--- src/rtl/iq_agc_pkg.sv ---
// Shared types and constants for the I/Q automatic gain control.
package iq_agc_pkg;

    typedef enum logic [1:0] {
        StAccum,
        StUpdate,
        StSettle
    } agc_state_e;

    localparam int unsigned PipeLatency = 2;

    // After a gain step, this many samples already in the gain pipeline still carry the old gain.
    localparam int unsigned DiscardCount = PipeLatency;

endpackage

--- src/rtl/iq_gain_sat.sv ---
// One channel of the gain path: stage 1 registers the product, and stage 2 registers the rounded,
// saturated result.
module iq_gain_sat
    import iq_agc_pkg::*;
#(
    parameter int unsigned IN_WID    = 10,
    parameter int unsigned OUT_WID   = 10,
    parameter int unsigned GAIN_WID  = 8,
    parameter int unsigned GAIN_FRAC = 5
) (
    input  logic                       clk,
    input  logic                       reset_n,
    input  logic                       valid_in,
    input  logic signed [IN_WID-1:0]   data_in,
    input  logic [GAIN_WID-1:0]        gain,
    output logic                       valid_o,
    output logic signed [OUT_WID-1:0]  data_o
);

    localparam int unsigned ProdWid = IN_WID + GAIN_WID + 1;
    localparam int unsigned SumWid  = ProdWid + 1;

    localparam logic signed [SumWid-1:0] RndBias = SumWid'(2 ** (GAIN_FRAC - 1));
    localparam logic signed [SumWid-1:0] SatMax  = SumWid'(2 ** (OUT_WID - 1) - 1);
    localparam logic signed [SumWid-1:0] SatMin  = -SatMax;

    logic signed [ProdWid-1:0] din_ext;
    logic signed [ProdWid-1:0] gain_ext;
    logic signed [ProdWid-1:0] prod_d;
    logic signed [ProdWid-1:0] prod_q;
    logic                      valid1_q;

    logic signed [SumWid-1:0]  rnd_sum;
    logic signed [SumWid-1:0]  shifted;
    logic signed [OUT_WID-1:0] sat_d;
    logic signed [OUT_WID-1:0] data_q;
    logic                      valid2_q;

    assign din_ext  = ProdWid'(data_in);
    assign gain_ext = ProdWid'({1'b0, gain});
    assign prod_d   = din_ext * gain_ext;

    // Round half up, then clip symmetrically so the most negative code never appears.
    always_comb begin
        rnd_sum = SumWid'(prod_q) + RndBias;
        shifted = rnd_sum >>> GAIN_FRAC;
        if (shifted > SatMax) begin
            sat_d = OUT_WID'(SatMax);
        end else if (shifted < SatMin) begin
            sat_d = OUT_WID'(SatMin);
        end else begin
            sat_d = shifted[OUT_WID-1:0];
        end
    end

    always_ff @(posedge clk) begin
        if (!reset_n) begin
            valid1_q <= 1'b0;
            prod_q   <= '0;
            valid2_q <= 1'b0;
            data_q   <= '0;
        end else begin
            valid1_q <= valid_in;
            if (valid_in) begin
                prod_q <= prod_d;
            end
            valid2_q <= valid1_q;
            if (valid1_q) begin
                data_q <= sat_d;
            end
        end
    end

    assign valid_o = valid2_q;
    assign data_o  = data_q;

endmodule

--- src/rtl/iq_agc.sv ---
// I/Q automatic gain control: a common gain with rounding and saturation, plus a windowed
// |I|+|Q| detector that steps the gain one LSB per window toward the target band.
module iq_agc
    import iq_agc_pkg::*;
#(
    parameter int unsigned IN_WID    = 10,
    parameter int unsigned OUT_WID   = 10,
    parameter int unsigned GAIN_WID  = 8,
    parameter int unsigned GAIN_FRAC = 5,
    parameter int unsigned GAIN_INIT = 32,
    parameter int unsigned GAIN_MIN  = 1,
    parameter int unsigned GAIN_MAX  = 255,
    parameter int unsigned WIN_LOG2  = 8,
    parameter int unsigned TARGET    = 256,
    parameter int unsigned HYST      = 32
) (
    input  logic                      clk,
    input  logic                      reset_n,
    input  logic                      en,
    input  logic                      valid_in,
    input  logic signed [IN_WID-1:0]  data_I_in,
    input  logic signed [IN_WID-1:0]  data_Q_in,
    output logic                      valid_o,
    output logic signed [OUT_WID-1:0] data_I_o,
    output logic signed [OUT_WID-1:0] data_Q_o,
    output logic [GAIN_WID-1:0]       gain_o,
    output logic                      lock_o
);

    localparam int unsigned MagWid  = OUT_WID + 1;
    localparam int unsigned AccWid  = MagWid + WIN_LOG2;
    localparam int unsigned DiscWid = $clog2(DiscardCount + 1);

    localparam logic [GAIN_WID-1:0] GainInit = GAIN_WID'(GAIN_INIT);
    localparam logic [GAIN_WID-1:0] GainMin  = GAIN_WID'(GAIN_MIN);
    localparam logic [GAIN_WID-1:0] GainMax  = GAIN_WID'(GAIN_MAX);
    localparam logic [MagWid-1:0]   BandLo   = MagWid'(TARGET - HYST);
    localparam logic [MagWid-1:0]   BandHi   = MagWid'(TARGET + HYST);
    localparam logic [DiscWid-1:0]  DiscLast = DiscWid'(DiscardCount - 1);

    logic valid_i_w;
    logic valid_q_w;

    agc_state_e          state_q, state_d;
    logic [AccWid-1:0]   acc_q, acc_d;
    logic [WIN_LOG2-1:0] cnt_q, cnt_d;
    logic [DiscWid-1:0]  disc_q, disc_d;
    logic [GAIN_WID-1:0] gain_q, gain_d;
    logic                lock_q, lock_d;

    logic signed [MagWid-1:0] i_ext;
    logic signed [MagWid-1:0] q_ext;
    logic [MagWid-1:0]        abs_i;
    logic [MagWid-1:0]        abs_q;
    logic [MagWid-1:0]        mag;
    logic [MagWid-1:0]        mean;
    logic                     in_band;

    iq_gain_sat #(
        .IN_WID    (IN_WID),
        .OUT_WID   (OUT_WID),
        .GAIN_WID  (GAIN_WID),
        .GAIN_FRAC (GAIN_FRAC)
    ) u_gain_i (
        .clk      (clk),
        .reset_n  (reset_n),
        .valid_in (valid_in),
        .data_in  (data_I_in),
        .gain     (gain_q),
        .valid_o  (valid_i_w),
        .data_o   (data_I_o)
    );

    iq_gain_sat #(
        .IN_WID    (IN_WID),
        .OUT_WID   (OUT_WID),
        .GAIN_WID  (GAIN_WID),
        .GAIN_FRAC (GAIN_FRAC)
    ) u_gain_q (
        .clk      (clk),
        .reset_n  (reset_n),
        .valid_in (valid_in),
        .data_in  (data_Q_in),
        .gain     (gain_q),
        .valid_o  (valid_q_w),
        .data_o   (data_Q_o)
    );

    // Both channels carry the same strobe; combining them keeps either one from dangling.
    assign valid_o = valid_i_w & valid_q_w;

    always_comb begin
        i_ext   = MagWid'(data_I_o);
        q_ext   = MagWid'(data_Q_o);
        abs_i   = i_ext[MagWid-1] ? -i_ext : i_ext;
        abs_q   = q_ext[MagWid-1] ? -q_ext : q_ext;
        mag     = abs_i + abs_q;
        mean    = acc_q[AccWid-1:WIN_LOG2];
        in_band = (mean >= BandLo) && (mean <= BandHi);
    end

    always_comb begin
        state_d = state_q;
        acc_d   = acc_q;
        cnt_d   = cnt_q;
        disc_d  = disc_q;
        gain_d  = gain_q;
        lock_d  = lock_q;
        unique case (state_q)
            StAccum: begin
                if (valid_o) begin
                    acc_d = acc_q + AccWid'(mag);
                    cnt_d = cnt_q + 1'b1;
                    if (&cnt_q) begin
                        state_d = StUpdate;
                    end
                end
            end
            StUpdate: begin
                lock_d = in_band;
                if (en) begin
                    if (mean > BandHi && gain_q > GainMin) begin
                        gain_d = gain_q - 1'b1;
                    end else if (mean < BandLo && gain_q < GainMax) begin
                        gain_d = gain_q + 1'b1;
                    end
                end
                acc_d   = '0;
                cnt_d   = '0;
                disc_d  = '0;
                state_d = StSettle;
            end
            StSettle: begin
                if (valid_o) begin
                    if (disc_q == DiscLast) begin
                        disc_d  = '0;
                        state_d = StAccum;
                    end else begin
                        disc_d = disc_q + 1'b1;
                    end
                end
            end
            default: state_d = StAccum;
        endcase
    end

    always_ff @(posedge clk) begin
        if (!reset_n) begin
            state_q <= StAccum;
            acc_q   <= '0;
            cnt_q   <= '0;
            disc_q  <= '0;
            gain_q  <= GainInit;
            lock_q  <= 1'b0;
        end else begin
            state_q <= state_d;
            acc_q   <= acc_d;
            cnt_q   <= cnt_d;
            disc_q  <= disc_d;
            gain_q  <= gain_d;
            lock_q  <= lock_d;
        end
    end

    assign gain_o = gain_q;
    assign lock_o = lock_q;

endmodule

--- config.mk ---
export PLATFORM = ihp-sg13g2
export DESIGN_NAME = iq_agc
export DESIGN_NICKNAME = d
export VERILOG_FILES = /design/src/rtl/iq_agc_pkg.sv /design/src/rtl/iq_gain_sat.sv /design/src/rtl/iq_agc.sv
export SDC_FILE = /design/constraint.sdc
export NUM_CORES = 1
export LEC_CHECK = 0
export BUFFER_PORTS_ARGS = -buffer_cell sg13g2_buf_2
export CAP_MARGIN = 20
export CORE_UTILIZATION = 51
export DETAILED_ROUTE_END_ITERATION = 8
export HOLD_SLACK_MARGIN = 0.15
export PLACE_DENSITY = 0.67
export RECOVER_POWER = 25
export SETUP_SLACK_MARGIN = 0.05
export SYNTH_ARGS = -nofsm -noshare
export SYNTH_HDL_FRONTEND = slang
export SYNTH_HIERARCHICAL = 1
export SYNTH_SLANG_ARGS = --single-unit
--- constraint.sdc ---
create_clock -name clk -period 5 [get_ports clk]
set_input_delay 1 -clock clk [delete_from_list [all_inputs] [get_ports clk]]
set_output_delay 1 -clock clk [all_outputs]
set_load 0.03 [all_outputs]
# == After elaboration in Yosys (flattened, before gate mapping) ==
# Cells that the tools add are included.
# op_classes
add_sub_neg,10
mul,2
div_mod_pow,0
n_lt_le_gt_ge,10
n_eq_ne,7
shifts,0
muxes,20
n_bitwise,0
reduce_logical,12
# ops
op,n
$add A19 B6 Y20 const B,2
$mux W10,4
$mul A10 B9 Y19,2
$pmux W19 S2,1
$gt A15 B10 Y1 const B,2
$lt A15 B10 Y1 const B,2
$mux W8,3
$mux W11,2
$neg A10 Y11,2
$add A19 B11 Y19,1
$mux W19,1
$add A8 B1 Y8 const B,2
$pmux W8 S2,1
$mux W2,6
$add A11 B11 Y11,1
$ge A11 B8 Y1 const B,1
$gt A11 B9 Y1 const B,1
$le A11 B9 Y1 const B,1
$lt A11 B8 Y1 const B,1
$gt A8 B1 Y1 const B,1
$lt A8 B8 Y1 const B,1
$reduce_and A8 Y1,1
$sub A8 B1 Y8 const B,1
$pmux W2 S3,1
other kinds (12),20
# word_totals
ff_bits,100
latchBits,0
mem_bits_rw,0
mem_bits_ro,0
out_inout_bits,30
word_cells,73
memories,0

# == Logic depth before layout (Yosys ltp) ==
# depth
ltp_word,6
mapped_depth,20
ltp_nobuf,17

# == By module ==
# The synthesis kept the hierarchy.
# modules_own_cells
mod,instances,cells_per_inst,area_each_um2
iq_gain_sat,2,792,8786.3
iq_agc,1,518,6943.3

# == Worst setup path after synthesis ==
# No wires, ideal clock.
# synth_path
path_type,input to register
start,in data_I_in[2]
end,reg u_gain_i.prod_q[15]
setup_time_ns,0.124
arrival_time_ns,3.328
required_time_ns,4.876
setup_slack_ns,1.548
cell_stages,20
n_path_buf,3
path_cell_list,buf_4 -> and2_1 -> buf_1 -> mux2_1 -> a22oi_1 -> xnor2_1 -> xnor2_1 -> mux2_1 -> a22oi_1 -> and4_1 -> buf_1 -> or3_1 -> nand4_1 -> o21ai_1 -> nand4_1 -> nand3_1 -> a21o_1 -> and3_1 -> o21ai_1 -> a21oi_1
# synth_via
elab_chain_len,1
# synth_rtl
element,line,source
from (decl),iq_agc.sv:21,"input logic signed [IN_WID-1:0] data_I_in,"
$mul A10 B9 Y19,iq_gain_sat.sv:41,assign prod_d = din_ext * gain_ext;
to (signal assigned),iq_gain_sat.sv:65,prod_q <= prod_d;
to (decl),iq_gain_sat.sv:30,logic signed [ProdWid-1:0] prod_q;
# Every way passes these cells.
# A chain may end at the register's enable or synchronous reset.

# == Worst setup path in the final report ==
# layout_path
start,in data_Q_in[4]
end,reg u_gain_q.prod_q[16]
# layout_via
elab_chain_len,1
# layout_rtl
element,line,source
from (decl),iq_agc.sv:22,"input logic signed [IN_WID-1:0] data_Q_in,"
$mul A10 B9 Y19,iq_gain_sat.sv:41,
to (signal assigned),iq_gain_sat.sv:65,
to (decl),iq_gain_sat.sv:30,
# Every way passes these cells.

==> results by stage <==
Critical path:
- STA classifies the critical path endpoint as a flip-flop.
- Data on the critical path arrives at its endpoint at 3.92 ns.
- The sort of element at the start of the critical path is an input pin.
- In this run the register-to-register setup slack is 1.44 ns.
- The worst endpoint required time is 5.17 ns.
- For the worst flop-to-flop path, the logic depth is 19.
- The class of the most critical setup path is in -> reg.
- Along the worst path, the maximum fanout reaches 8.

Floorplanning:
- The starting utilization of the core area is 52.0%.
- The die outline area is about 65000 um^2.
- The total area inside the core boundary comes to 47200 um^2.
- The initialized floorplan defines 57 standard-cell rows.
- The vertical extent of the die is 254 um.
- During I/O placement, the number of pins put on the boundary was 54.
- The number of well taps is 0.
- In this run the horizontal extent of the chip is approximately 250 um.

Place:
- The number of input and output port buffers inserted is 53.
- The minimum setup slack after placement is 0.967 ns.
- Routability-driven placement finished with a final weighted congestion of roughly 0.48.
- The wire-length estimate of the detail-placed layout is 38800 um.

Synth:
- The instance count of the mapped netlist is 2102.
- The synthesized netlist contains 37 unique library cells.
- The number of flip-flops and latches in the synthesized netlist is 92.
- The commonest cells after synthesis are nand2_1 (323), o21ai_1 (218), xnor2_1 (215).
- The total standard cell area after synthesis is 24500 um^2.
- The area share of and/or/nand/nor cells after synthesis is 34.7%.
- Sequential cells were found to cover between 10% and 20% of the synthesized design area.
- Ranked by total cell area, the synthesized netlist is headed by dfrbpq_1 (18%), xnor2_1 (13%), nand2_1 (9.6%), o21ai_1 (8.1%), xor2_1 (5.7%).
- The biggest area contributor in the post-synthesis netlist is dfrbpq_1.
- The synthesized netlist devotes 18.4% of its cell area to XOR and XNOR gates.
- The synthesized area divided by synthesized cell count is 11.7 um^2.
- Multiplexer cells account for 1.26% of the synthesized area.
- Yosys instantiated no cell more often than nand2_1.
- Summing the areas of all compound-gate instances in the mapped netlist gives 19.5% of the synthesized area.
- The Yosys step of the flow raised 5 warnings.
- Of the post-synthesis cell area, the dominant cell type holds between 10% and 20%.
- The largest family of logic cells by synthesized area is simple AND/OR/NAND/NOR gates.
- The main flop type after synthesis is dfrbpq_1.

Run:
- Max-cap violations in this run came to 0.

Routing:
- The total via count after detailed routing is 13900.
- The average vias per placed instance is 6.21.
- The count of nets left with antenna violations once routing finished came out at 0.
- Before antenna repair, the detailed router went through 5 iterations.
- The number of remaining DRC errors is 0.
- After detailed routing, the total wire length is approximately 48000 um.
- The number of DRC violations after detailed-routing iteration 0 is 910.
- The routed length per placed instance is 21.4 um.

STA:
- The number of pins exceeding their max-slew limit in the final report came to 0.
- The transition time of the tightest slew-check pin is 0.457 ns.
- The post-route minimum period is 3.75 ns.
- The worst clock skew is 0.0107 ns.
- The peak clock frequency supported by timing is ~270 MHz.
- The number of endpoints with negative hold slack in the final report was 0.
- Setup violations remaining at the end of the flow were counted as 0.
- After routing, the total negative slack on setup checks comes to 0 ns.
- Setup repair after global routing left no endpoint under its margin.
- Dividing the final minimum period by the clock period gives between 70% and 80%.
- The worst path meets setup with 1.25 ns of slack.
- The headroom to the max-slew limit is about four fifths.
- The max-fanout violation count is 1.

Final layout:
- In the final design database the tool counted 2255 nets.
- The fraction of layout instances using a drive strength above 1 is under 10%.
- The number of filler cells placed in the layout is 2847.
- The antenna diode count is 0.
- The synthesis-to-finish area growth is 5.07%.

Global routing:
- The aggregate global routing overflow is 0.
- The number of global-route vias before repair came to about 13000.
- Entering global routing, the biggest net connects 17 pins.
- For this run, the total global-route usage over all layers was measured as 9.63%.
- The number of antenna violations at the first check in global routing came to 0.
- The first global-routing pass estimated roughly 78000 um of wire.

Clock tree:
- Once the clock tree was built, the resizer swapped 0 gates to a different size.
- The count of hold-fix buffers inserted at cts is 0.
- The clock edge transition at the registers on the reported setup and hold paths is 0.03 ns.
- The sink count of the clock tree is 92.
- In this run the clock root is driven by a buf_8.
- The clock passes through at most 2 buffers.
- The clock tree from TritonCTS is done.
- The later pin in the worst-skew pair is clocked with a latency of 0.30 ns.
- The H-tree was split into 4 levels.
- The number of post-CTS setup repair buffers is 0.
- The number of buffers added by the clock tree synthesis step is 17.

Status:
- The checks that failed: max-fanout violations.
- The flow ran to the end, but the final reports show violations.

Power:
- The analysis attributes to cell leakage a power of 1.43 uW.
- The areal power density over the cells is about 81 nW/um^2.
- The completed layout was analyzed and its total power is 2090 uW.
- The peak supply drop is 2020 uV.

Worst hold path:
- The path class of the tightest hold or removal check is reg -> reg.
- The hold path depth is 2.
[layout by cell type, fill, tap and decap left out, drive strengths merged]
cell type,instances
a21o,38
a21oi,136
a221oi,30
a22oi,58
and2,65
and3,24
and4,15
buf,192
dfrbpq,92
inv,74
mux2,17
nand2,326
nand2b,68
nand3,63
nand3b,18
nand4,45
nor2,153
nor2b,58
nor3,41
nor4,16
o21ai,218
or2,60
or3,16
or4,7
tiehi,92
xnor2,215
xor2,96
[worst paths after layout]
kind / startpoint / end
worst min-delay path: cnt_q[7] / state_q[0]
worst max register to register: gain_o[4] / u_gain_q/prod_q[15]
worst min register to register: cnt_q[7] / state_q[0]
worst max-delay path: data_Q_in[4] / u_gain_q/prod_q[16]
[layout make-up]
type	count	area [um^2]	share of cell area, %
Multi-Input combinational cell	1783	18100	70.3
Sequential cell	92	4510	17.5
Timing Repair Buffer	175	1330	5.17
Clock buffer	17	749	2.91
Tie cell	92	668	2.59
Inverter	70	381	1.48
Clock inverter	4	21.8	0.0845
[power breakdown]
part / switching, uW / internal, uW
logic: 198 / 125
registers: 22.1 / 1030
clock network: 233 / 481
total: 454 / 1630
[stage by stage]
stage                     cells  cell area (um^2)  hold slack, ns  utilization (%)
final                      2233             25800           0.278             54.6
after global routing       2233             25800           0.299             54.6
after CTS                  2233             25800           0.278             54.7
after detailed placement   2212             25000           0.273             53.1
after global placement     2212             25000           0.266             53.1
after floorplan            2191             25200           0.256                -
[cells by family after synthesis]
logic type                count (synthesis)
DFF                                      92
muxes                                    17
and+or+nand+nor                         975
buffers and inverters                   224
xor gates and xnor gates                311
AOI/OAI and AO/OA                       480
other                                     3
[sequential cells by signal, summed over array words and instances (netlist names)]
| register | flops |
|---|---|
| acc_q | 19 |
| cnt_q | 8 |
| disc_q | 2 |
| gain_o | 8 |
| lock_o | 1 |
| state_q | 2 |
| u_gain_i/data_o | 10 |
| u_gain_i/prod_q | 14 |
| u_gain_i/valid1_q | 1 |
| u_gain_i/valid_o | 1 |
| u_gain_q/data_o | 10 |
| u_gain_q/prod_q | 14 |
| u_gain_q/valid1_q | 1 |
| u_gain_q/valid_o | 1 |
[worst max-delay path: stages]
cell and delay (ns):
buf_2 0.08, buf_1 0.17, buf_1 0.20, a22oi_1 0.11, o21ai_1 0.21, xor2_1 0.18, xnor2_1 0.12, xnor2_1 0.21
xnor2_1 0.19, xnor2_1 0.27, xor2_1 0.20, nand4_1 0.14, o21ai_1 0.15, nand4_1 0.17, nand3_1 0.12, a22oi_1 0.09
o21ai_1 0.12, xnor2_1 0.11, a21oi_1 0.07
[routing by layer]
layer | share of wire (%) | vias to the layer above | wire length (um) | track usage, %
Metal1 | - | 7322 | - | -
Metal2 | 53 | 6245 | 25400 | 24.2
Metal3 | 44 | 292 | 21100 | 15.2
Metal4 | 2.5 | 4 | 1210 | 0.0134
Metal5 | 0.059 | - | 28 | 0
Note: power is estimated with default switching activity, not from simulation.
